$ cat config.mk
export PLATFORM = asap7
export DESIGN_NAME = branch_predict_unit
export DESIGN_NICKNAME = d
export VERILOG_FILES = /design/src/rtl/branch_predict_unit_pkg.sv /design/src/rtl/branch_predict_unit_table.sv /design/src/rtl/branch_predict_unit.sv
export SDC_FILE = /design/constraint.sdc
export NUM_CORES = 1
export LEC_CHECK = 0
export BUFFER_PORTS_ARGS = -buffer_cell BUFx2_ASAP7_75t_R
export CORE_ASPECT_RATIO = 1.5
export CORE_MARGIN = 1
export CORE_UTILIZATION = 45
export CORNER = WC
export DETAILED_ROUTE_END_ITERATION = 8
export GPL_TIMING_DRIVEN = 1
export PLACE_DENSITY = 0.74
export SYNTH_ARGS = -nofsm -noshare
export SYNTH_HDL_FRONTEND = slang
export SYNTH_SLANG_ARGS = --single-unit
$ cat constraint.sdc
# times in ps, capacitances in fF
create_clock -name clk -period 1590 [get_ports clk]
set_clock_uncertainty 5 [all_clocks]
set_input_delay 318 -clock clk [delete_from_list [all_inputs] [get_ports clk]]
set_output_delay 318 -clock clk [all_outputs]
set_load 3 [all_outputs]
$ cat src/rtl/branch_predict_unit_pkg.sv
// ---------------------------------------------------------------------------
// branch_pkg
//   Shared types and helpers for the branch prediction unit.
//   ctr_t        : 2-bit saturating direction counter
//   CTR_*        : counter encodings (strongly/weakly not-taken/taken)
//   bpu_entry_t  : width-independent part of a table entry (the tag is
//                  stored alongside it because its width depends on the
//                  PC width and the table depth)
//   ctr_next     : saturating counter step
// ---------------------------------------------------------------------------
package branch_pkg;

  typedef logic [1:0] ctr_t;

  localparam ctr_t CTR_SNT = 2'b00;
  localparam ctr_t CTR_WNT = 2'b01;
  localparam ctr_t CTR_WT  = 2'b10;
  localparam ctr_t CTR_ST  = 2'b11;

  typedef struct packed {
    logic        valid;
    logic        is_jump;
    ctr_t        ctr;
    logic [31:0] target;
  } bpu_entry_t;

  localparam bpu_entry_t ENTRY_RESET = '{
    valid:   1'b0,
    is_jump: 1'b0,
    ctr:     CTR_WNT,
    target:  32'h0000_0000
  };

  // Saturating increment on taken, saturating decrement on not taken.
  function automatic ctr_t ctr_next(ctr_t c, logic taken);
    ctr_t n;
    if (taken) begin
      n = (c == CTR_ST) ? CTR_ST : ctr_t'(c + 2'd1);
    end else begin
      n = (c == CTR_SNT) ? CTR_SNT : ctr_t'(c - 2'd1);
    end
    return n;
  endfunction

endpackage

$ cat src/rtl/branch_predict_unit_table.sv
// ---------------------------------------------------------------------------
// bpu_table
//   Direct-mapped branch history / target table.
//   clk, reset    : clock; synchronous active-high clear of every entry
//   rd_idx        : asynchronous read index (fetch lookup)
//   rd_entry      : entry at rd_idx
//   rd_tag        : tag stored at rd_idx
//   wr_en         : write the resolved outcome into wr_idx on the clock edge
//   wr_idx/wr_tag : location and tag of the resolving instruction
//   wr_taken      : resolved direction
//   wr_is_jump    : resolving instruction is an unconditional jump
//   wr_target     : resolved taken target
//   The counter update is a read-modify-write of the entry being written:
//   a tag hit steps the existing counter, a miss re-initialises it.
//   Reads return the pre-write contents (no write-to-read bypass).
// ---------------------------------------------------------------------------
module bpu_table
  import branch_pkg::*;
#(
  parameter int ENTRIES = 16,
  parameter int IDX_W   = 4,
  parameter int TAG_W   = 3
) (
  input  logic             clk,
  input  logic             reset,
  input  logic [IDX_W-1:0] rd_idx,
  output bpu_entry_t       rd_entry,
  output logic [TAG_W-1:0] rd_tag,
  input  logic             wr_en,
  input  logic [IDX_W-1:0] wr_idx,
  input  logic [TAG_W-1:0] wr_tag,
  input  logic             wr_taken,
  input  logic             wr_is_jump,
  input  logic [31:0]      wr_target
);

  bpu_entry_t       entry_q [ENTRIES];
  logic [TAG_W-1:0] tag_q   [ENTRIES];

  bpu_entry_t old_entry;
  logic       wr_hit;
  bpu_entry_t new_entry;

  assign rd_entry = entry_q[rd_idx];
  assign rd_tag   = tag_q[rd_idx];

  always_comb begin
    old_entry         = entry_q[wr_idx];
    wr_hit            = old_entry.valid && (tag_q[wr_idx] == wr_tag);
    new_entry.valid   = 1'b1;
    new_entry.is_jump = wr_is_jump;
    new_entry.target  = wr_target;
    if (wr_hit) begin
      new_entry.ctr = ctr_next(old_entry.ctr, wr_taken);
    end else begin
      new_entry.ctr = wr_taken ? CTR_WT : CTR_WNT;
    end
  end

  // Reset has priority over a same-cycle update.
  always_ff @(posedge clk) begin
    if (reset) begin
      for (int i = 0; i < ENTRIES; i++) begin
        entry_q[i] <= ENTRY_RESET;
        tag_q[i]   <= '0;
      end
    end else if (wr_en) begin
      entry_q[wr_idx] <= new_entry;
      tag_q[wr_idx]   <= wr_tag;
    end
  end

endmodule

$ cat src/rtl/branch_predict_unit.sv
// ---------------------------------------------------------------------------
// branch_predict_unit
//   Fetch-time branch prediction plus EX-stage resolution.
//   clk, reset      : clock; synchronous active-high reset
//   f_pc            : fetch PC
//   f_pred_taken    : prediction for f_pc (combinational)
//   f_pred_target   : predicted next PC (f_pc+4 when not taken)
//   ex_valid        : EX holds a valid instruction
//   ex_pc, ex_imm   : PC and immediate of the EX instruction
//   ex_alu_result   : bit 0 is the branch condition
//   ex_branch       : conditional branch
//   ex_jump         : unconditional PC-relative jump (wins over ex_branch)
//   ex_pred_taken   : prediction carried with the instruction
//   ex_pred_target  : predicted target carried with the instruction
//   ex_pc_four      : ex_pc+4 (link value)
//   ex_pc_imm       : ex_pc+ex_imm
//   redirect        : mispredict, flush younger stages and load redirect_pc
//   redirect_pc     : correct next PC
//   perf_branches   : resolved branch/jump count (saturating)
//   perf_mispred    : redirect count (saturating)
// ---------------------------------------------------------------------------
module branch_predict_unit
  import branch_pkg::*;
#(
  parameter int PC_WIDTH   = 9,
  parameter int ENTRIES    = 16,
  parameter int PREDICT_EN = 1,
  parameter int CNT_WIDTH  = 32
) (
  input  logic                 clk,
  input  logic                 reset,
  input  logic [PC_WIDTH-1:0]  f_pc,
  output logic                 f_pred_taken,
  output logic [31:0]          f_pred_target,
  input  logic                 ex_valid,
  input  logic [PC_WIDTH-1:0]  ex_pc,
  input  logic [31:0]          ex_imm,
  input  logic [31:0]          ex_alu_result,
  input  logic                 ex_branch,
  input  logic                 ex_jump,
  input  logic                 ex_pred_taken,
  input  logic [31:0]          ex_pred_target,
  output logic [31:0]          ex_pc_four,
  output logic [31:0]          ex_pc_imm,
  output logic                 redirect,
  output logic [31:0]          redirect_pc,
  output logic [CNT_WIDTH-1:0] perf_branches,
  output logic [CNT_WIDTH-1:0] perf_mispred
);

  localparam int IDX_W = $clog2(ENTRIES);
  localparam int TAG_W = PC_WIDTH - IDX_W - 2;

  // ---------------- fetch lookup ----------------
  logic [31:0]      f_pc_ext;
  logic [IDX_W-1:0] f_idx;
  logic [TAG_W-1:0] f_tag;
  bpu_entry_t       f_entry;
  logic [TAG_W-1:0] f_entry_tag;
  logic             f_hit;

  assign f_pc_ext = 32'(f_pc);
  assign f_idx    = f_pc[IDX_W+1:2];
  assign f_tag    = f_pc[PC_WIDTH-1:IDX_W+2];
  assign f_hit    = f_entry.valid && (f_entry_tag == f_tag);

  // Jumps are always predicted taken on a hit; branches use the counter MSB.
  assign f_pred_taken  = (PREDICT_EN != 0) && f_hit && (f_entry.is_jump || f_entry.ctr[1]);
  assign f_pred_target = f_pred_taken ? f_entry.target : f_pc_ext + 32'd4;

  // ---------------- EX resolve ----------------
  logic [31:0]      ex_pc_ext;
  logic             act_taken;
  logic             resolve;
  logic             tbl_wr_en;

  assign ex_pc_ext   = 32'(ex_pc);
  assign ex_pc_four  = ex_pc_ext + 32'd4;
  assign ex_pc_imm   = ex_pc_ext + ex_imm;
  assign act_taken   = (ex_branch && ex_alu_result[0]) || ex_jump;
  assign redirect_pc = act_taken ? ex_pc_imm : ex_pc_four;

  // A non-branch that was predicted taken (stale alias) also redirects, to pc+4.
  assign redirect = ex_valid &&
                    ((ex_pred_taken != act_taken) ||
                     (act_taken && (ex_pred_target != ex_pc_imm)));

  assign resolve   = ex_valid && (ex_branch || ex_jump);
  assign tbl_wr_en = resolve && (PREDICT_EN != 0);

  bpu_table #(
    .ENTRIES (ENTRIES),
    .IDX_W   (IDX_W),
    .TAG_W   (TAG_W)
  ) u_table (
    .clk        (clk),
    .reset      (reset),
    .rd_idx     (f_idx),
    .rd_entry   (f_entry),
    .rd_tag     (f_entry_tag),
    .wr_en      (tbl_wr_en),
    .wr_idx     (ex_pc[IDX_W+1:2]),
    .wr_tag     (ex_pc[PC_WIDTH-1:IDX_W+2]),
    .wr_taken   (act_taken),
    .wr_is_jump (ex_jump),
    .wr_target  (ex_pc_imm)
  );

  // ---------------- performance counters ----------------
  always_ff @(posedge clk) begin
    if (reset) begin
      perf_branches <= '0;
      perf_mispred  <= '0;
    end else begin
      if (resolve && (perf_branches != '1)) begin
        perf_branches <= perf_branches + CNT_WIDTH'(1);
      end
      if (redirect && (perf_mispred != '1)) begin
        perf_mispred <= perf_mispred + CNT_WIDTH'(1);
      end
    end
  end

  // Only the condition bit of the ALU result and the counter MSB matter here.
  logic unused_bits;
  assign unused_bits = ^{ex_alu_result[31:1], f_entry.ctr[0]};

endmodule

Word level (Yosys, flattened, before mapping)
Memories as Yosys holds them, arrays and structs flattened.
Index checks and enable logic that the tools add are counted.

operators by class
  add/subtract/negate cells = 7
  multipliers = 0
  div/mod/pow operators = 0
  magnitude comparators = 0
  equality and inequality tests = 7
  shifts and indexed selects = 0
  multiplexer cells = 18
  bitwise operators = 0
  reduce and logical (&&, ||, !) cells = 16

operators by type and width
  kind                                              count
  adder 32 x 1 -> 32 bit, second input constant     2
  2-to-1 mux 32 bit                                 2
  inequality test 32 bit, second input constant     2
  2-to-1 mux 36 bit                                 1
  OR reduction 36 bit                               1
  adder 9 x 32 -> 32 bit                            1
  inequality test 32 bit                            1
  adder 9 x 3 -> 10 bit, second input constant      2
  2-to-1 mux 2 bit                                  5
  logical AND 1 bit                                 9
  2-to-1 mux 4 bit                                  2
  2-to-1 mux 1 bit                                  7
  equality test 3 bit                               2
  logical OR 1 bit                                  4
  2-to-1 mux 3 bit                                  1
  OR reduction 3 bit                                1
  adder 2 x 1 -> 2 bit, second input constant       1
  equality test 2 bit, second input constant        1
  logical NOT 2 bit                                 1
  subtractor 2 x 1 -> 2 bit, second input constant  1
  inequality test 1 bit                             1

word-level totals
  register bits = 64
  latch bits = 0
  memory bits (writable) = 624
  ROM bits = 0
  bits of input ports = 120
  output and inout port bits = 194
  word-level logic and storage cells = 52
  memories kept = 2

memory list
  memory           words  bits a word  read ports  clocked after memory_dff  wr ports  line                             text
  u_table.entry_q  16     36           2           0                         16        branch_predict_unit_table.sv:37  bpu_entry_t entry_q [ENTRIES];
  u_table.tag_q    16     3            2           0                         16        branch_predict_unit_table.sv:38  logic [TAG_W-1:0] tag_q [ENTRIES];

Logic depth before layout (Yosys ltp)
  depth in word-level cells = 7
  gate-level depth with buffers = 18
  depth with buffers taken out = 14

Modules after synthesis
A second synthesis with hierarchy kept.

unflattened totals
  cell total of the unflattened synthesis = 4,549
  area, all modules = 553.982 µm²

by module, submodules not included
  module               times used  cells each  area an instance (µm²)  seq. area each (µm²)
  bpu_table            1           3,675       454.779                 181.958
  branch_predict_unit  1           874         99.202                  18.662

Worst setup path after synthesis
Ideal clock, no wire load.

  kind = input -> output
  start = input port ex_pc[0]
  end = output port redirect
  arrival time = 1,067.5 ps
  data required time = 1,267.0 ps
  setup slack = 199.5 ps
  cell stages on the path = 15
  path buffers = 3
  cells stage by stage = AND2x2 -> FAx1 -> XNOR2x2 -> XNOR2x2 -> XOR2x2 -> NAND2x1 -> OR5x1 -> OR4x1 -> OR5x1 -> OR4x1 -> OR5x1 -> BUFx6f -> BUFx6f -> BUFx6f -> AND2x2

between the ends
  longest elaborated chain between the ends = 5

RTL lines
  item                    line                       text
  start, declared         branch_predict_unit.sv:36  input logic [PC_WIDTH-1:0] ex_pc,
  adder 9 x 32 -> 32 bit  branch_predict_unit.sv:79  assign ex_pc_imm = ex_pc_ext + ex_imm;
  inequality test 32 bit  branch_predict_unit.sv:86  (act_taken && (ex_pred_target != ex_pc_imm)));
  logical AND 1 bit       branch_predict_unit.sv:86
  logical OR 1 bit        branch_predict_unit.sv:85  ((ex_pred_taken != act_taken) ||
  logical AND 1 bit       branch_predict_unit.sv:84  assign redirect = ex_valid &&
  end, declared           branch_predict_unit.sv:45  output logic redirect,

Every way passes these cells.

Final worst setup path
  start = input port ex_pc[2]
  end = output port redirect

Same word-level chain as after synthesis.

==> flow_summary.json <==
{
  "status": "finished clean",
  "detail_route.vias_per_cell": 9.15,
  "r2r_setup_slack_ps": 690,
  "synth-seq-area-share": 0.379,
  "numClockSinks": 688,
  "grt_usage": 0.134,
  "cts_post_setup_buffers_inserted": 0,
  "yosys-top-cells-area": "DFFHQNx1_ASAP7_75t_R (38%), OAI21x1_ASAP7_75t_R (13%), OR3x1_ASAP7_75t_R (9.8%)",
  "wl_per_cell_um": 3.47,
  "postRouteWirelength_um": 15300,
  "worstMarginPinSlew_ps": 303,
  "area_of_the_mapped_netlist_um2": 529,
  "avgSynthCellArea_um2": 0.131,
  "cts-hold-fix-buffers": 0,
  "synth_top_cell_by_area": "DFFHQNx1_ASAP7_75t_R",
  "floorplan_die_width_um": 30.0,
  "n_antenna_cell": 0,
  "cp_data_required_time_ps": 1267,
  "tritoncts": "built",
  "place.detailed.hpwl_um": 9740,
  "grt_first_pass_wirelength_um": 21800,
  "post_cts_resize_count": 0,
  "io-pin-count": 314,
  "path_max_fanout": 39,
  "ant_nets": 0,
  "worst_hold_path_class": "flop to flop",
  "h-tree-depth": 2,
  "final_hold_viol_count": 0,
  "drt_drc_violations_left": 0,
  "cts.reportedPaths.clkPinSlew_ps": 26,
  "critPathCaptureType": "output pin",
  "yosys.area.top_type_share": 0.379,
  "dp_cells": 4355,
  "post_synth_num_cell_types": 45,
  "tns_ps": 0,
  "globalRouteOverflowTotal": 0,
  "dr.pass1.iters": 7,
  "final_period_demand_of_the_worst_path_ps": 1457,
  "floorplan.core_area_mm2": 0.00117,
  "grt_start_max_net_pins": 108,
  "final_cell_area_um2": 551,
  "height_of_the_die_um": 44.0,
  "num-nets-final": 4127,
  "number_of_global_route_vias_before_repair": 35734,
  "crit_type": "input port to output pin",
  "timing.max_cap.violations": 0,
  "dpl-instance-area_um2": 535,
  "finalWeightedCongestion": 0.602,
  "synth-warning-count": 1,
  "route.vias.total": 40415,
  "dieArea_mm2": 0.00132,
  "cts_inserted_buffers": 37,
  "slew_headroom": 0.0520,
  "floorplan.initialDensity": 0.452,
  "num_rows": 155,
  "drv_slew": 0,
  "clk_path_buf_depth": 3,
  "syn-instance-count": 4041,
  "final.period_utilization": 0.917,
  "total_power_mw": 0.835,
  "ys_ff_latch": 688,
  "share_of_post_route_cells_with_drive_strength_above_1": 0.297,
  "power_leakage_nw": 7250,
  "clkLatencyLatePin_ps": 143,
  "unrepaired_setup_endpoints_after_global_routing": "false",
  "worst-endpoint-arrival_ps": 1134,
  "critPathLaunchType": "input port",
  "final_cells": 4419,
  "ir_drop_uv": 867,
  "syn2layout_area_growth_pct": 4.02,
  "drt_iter0_drc": 1024,
  "finalSetupViolations": 0,
  "clock.fmax_ghz": 0.686,
  "power_density_mw_per_mm2": 1520,
  "clock-root-buffer": "BUFx8_ASAP7_75t_R",
  "placement.io_buffers": 260,
  "holdWs_ps": 78.3
}
-- synthesized netlist by cell type (all sizes together) --
master	count
AND2	206
AND3	80
AND4	34
AND5	14
AO21	263
AO211	4
AO22	1
AO221	6
AO31	4
AO32	2
AOI21	29
AOI211	41
AOI22	4
AOI221	5
BUF	455
DFFHQN	688
FA	1
INV	201
MAJ	4
NAND2	129
NAND3	8
NOR2	73
NOR3	5
OA21	155
OA211	119
OA22	41
OA222	88
OA33	1
OAI21	590
OAI22	10
OR2	56
OR3	595
OR4	19
OR5	18
TIELO	1
XNOR2	59
XOR2	32
-- power breakdown --
part,internal (mW),switching [mW]
clock network,0.137,0.145
registers,0.411,0.00283
logic,0.0489,0.0818
-- registers in the layout, summed over array words and instances, names as in the netlist --
register / count
u_table.tag_q: 48
perf_mispred: 32
u_table.entry_q: 576
perf_branches: 32
-- layer usage --
metal	vias up	GRT usage	routed length [um]
M4	311	0.0350	2040
M2	22733	0.292	4870
M1	14162	-	-
M6	0	0	5
M7	-	0	0
M3	3205	0.294	7910
M5	4	0.0271	485
-- logic make-up (layout without fill, tap and decap cells) --
group           after synthesis  after routing  synth area share
xor+xnor                     91             91            0.0277
buf+inv                     656            625            0.0808
fa+ha+maj                     5              5           0.00138
simple gates               1237           1237             0.209
other cells                   1             22         0.0000826
compound gates             1363           1363             0.302
flops                       688            688             0.379
-- metrics by stage --
| stage | utilization | worst slack, ps |
|---|---|---|
| 6_report | 0.470 | 133 |
| 5_1_grt | 0.470 | 99.7 |
| 4_1_cts | 0.470 | 146 |
| 3_5_place_dp | 0.457 | 148 |
| 3_3_place_gp | 0.457 | 146 |
| 2_1_floorplan | - | 199 |
-- critical path: stages --
cell	delay [ps]
BUFx4_ASAP7_75t_R	72
INVx3_ASAP7_75t_R	39
MAJx2_ASAP7_75t_R	58
AOI21x1_ASAP7_75t_R	46
NOR2x1_ASAP7_75t_R	44
XNOR2x2_ASAP7_75t_R	117
INVx3_ASAP7_75t_R	44
XNOR2x1_ASAP7_75t_R	36
OAI21x1_ASAP7_75t_R	23
OR5x1_ASAP7_75t_R	81
OR4x1_ASAP7_75t_R	62
OR5x1_ASAP7_75t_R	82
AND2x2_ASAP7_75t_R	41
BUFx2_ASAP7_75t_R	37
-- layout make-up --
class	count	area (um^2)
flip-flops and latches	688	201
well taps	388	11.3
tie cells	22	0.962
inverters	201	9.10
repair buffers	360	27.3
clock buffers	53	13.0
clock inverters	11	2.29
fillers	5768	620
multi-input cells	2696	286
-- layout by cell type, fill, tap and decap left out, types with 22 or more instances in the layout --
cell type             instances
NOR2x1_ASAP7_75t_R           73
INVx1_ASAP7_75t_R           192
BUFx2_ASAP7_75t_R           335
NAND2x1_ASAP7_75t_R         129
XNOR2x2_ASAP7_75t_R          55
XOR2x2_ASAP7_75t_R           31
BUFx16f_ASAP7_75t_R          32
AND2x2_ASAP7_75t_R          206
OA222x2_ASAP7_75t_R          88
OA22x2_ASAP7_75t_R           41
OR2x2_ASAP7_75t_R            56
AND4x1_ASAP7_75t_R           34
OR3x1_ASAP7_75t_R           595
AOI21x1_ASAP7_75t_R          29
TIELOx1_ASAP7_75t_R          22
OA211x2_ASAP7_75t_R         119
OAI21x1_ASAP7_75t_R         590
AOI211x1_ASAP7_75t_R         41
OA21x2_ASAP7_75t_R          155
AND3x1_ASAP7_75t_R           80
DFFHQNx1_ASAP7_75t_R        688
AO21x1_ASAP7_75t_R          262
-- path summary, 6_finish.rpt --
| path | from | to | cells past startpoint |
|---|---|---|---|
| worst max register to register | perf_mispred[3] | perf_mispred[8] | 10 |
| worst min register to register | perf_mispred[21] | perf_mispred[21] | 1 |
| worst min-delay path | perf_mispred[21] | perf_mispred[21] | 1 |
| worst max-delay path | ex_pc[2] | redirect | 14 |
No activity file was read; power rests on OpenSTA's default activity.
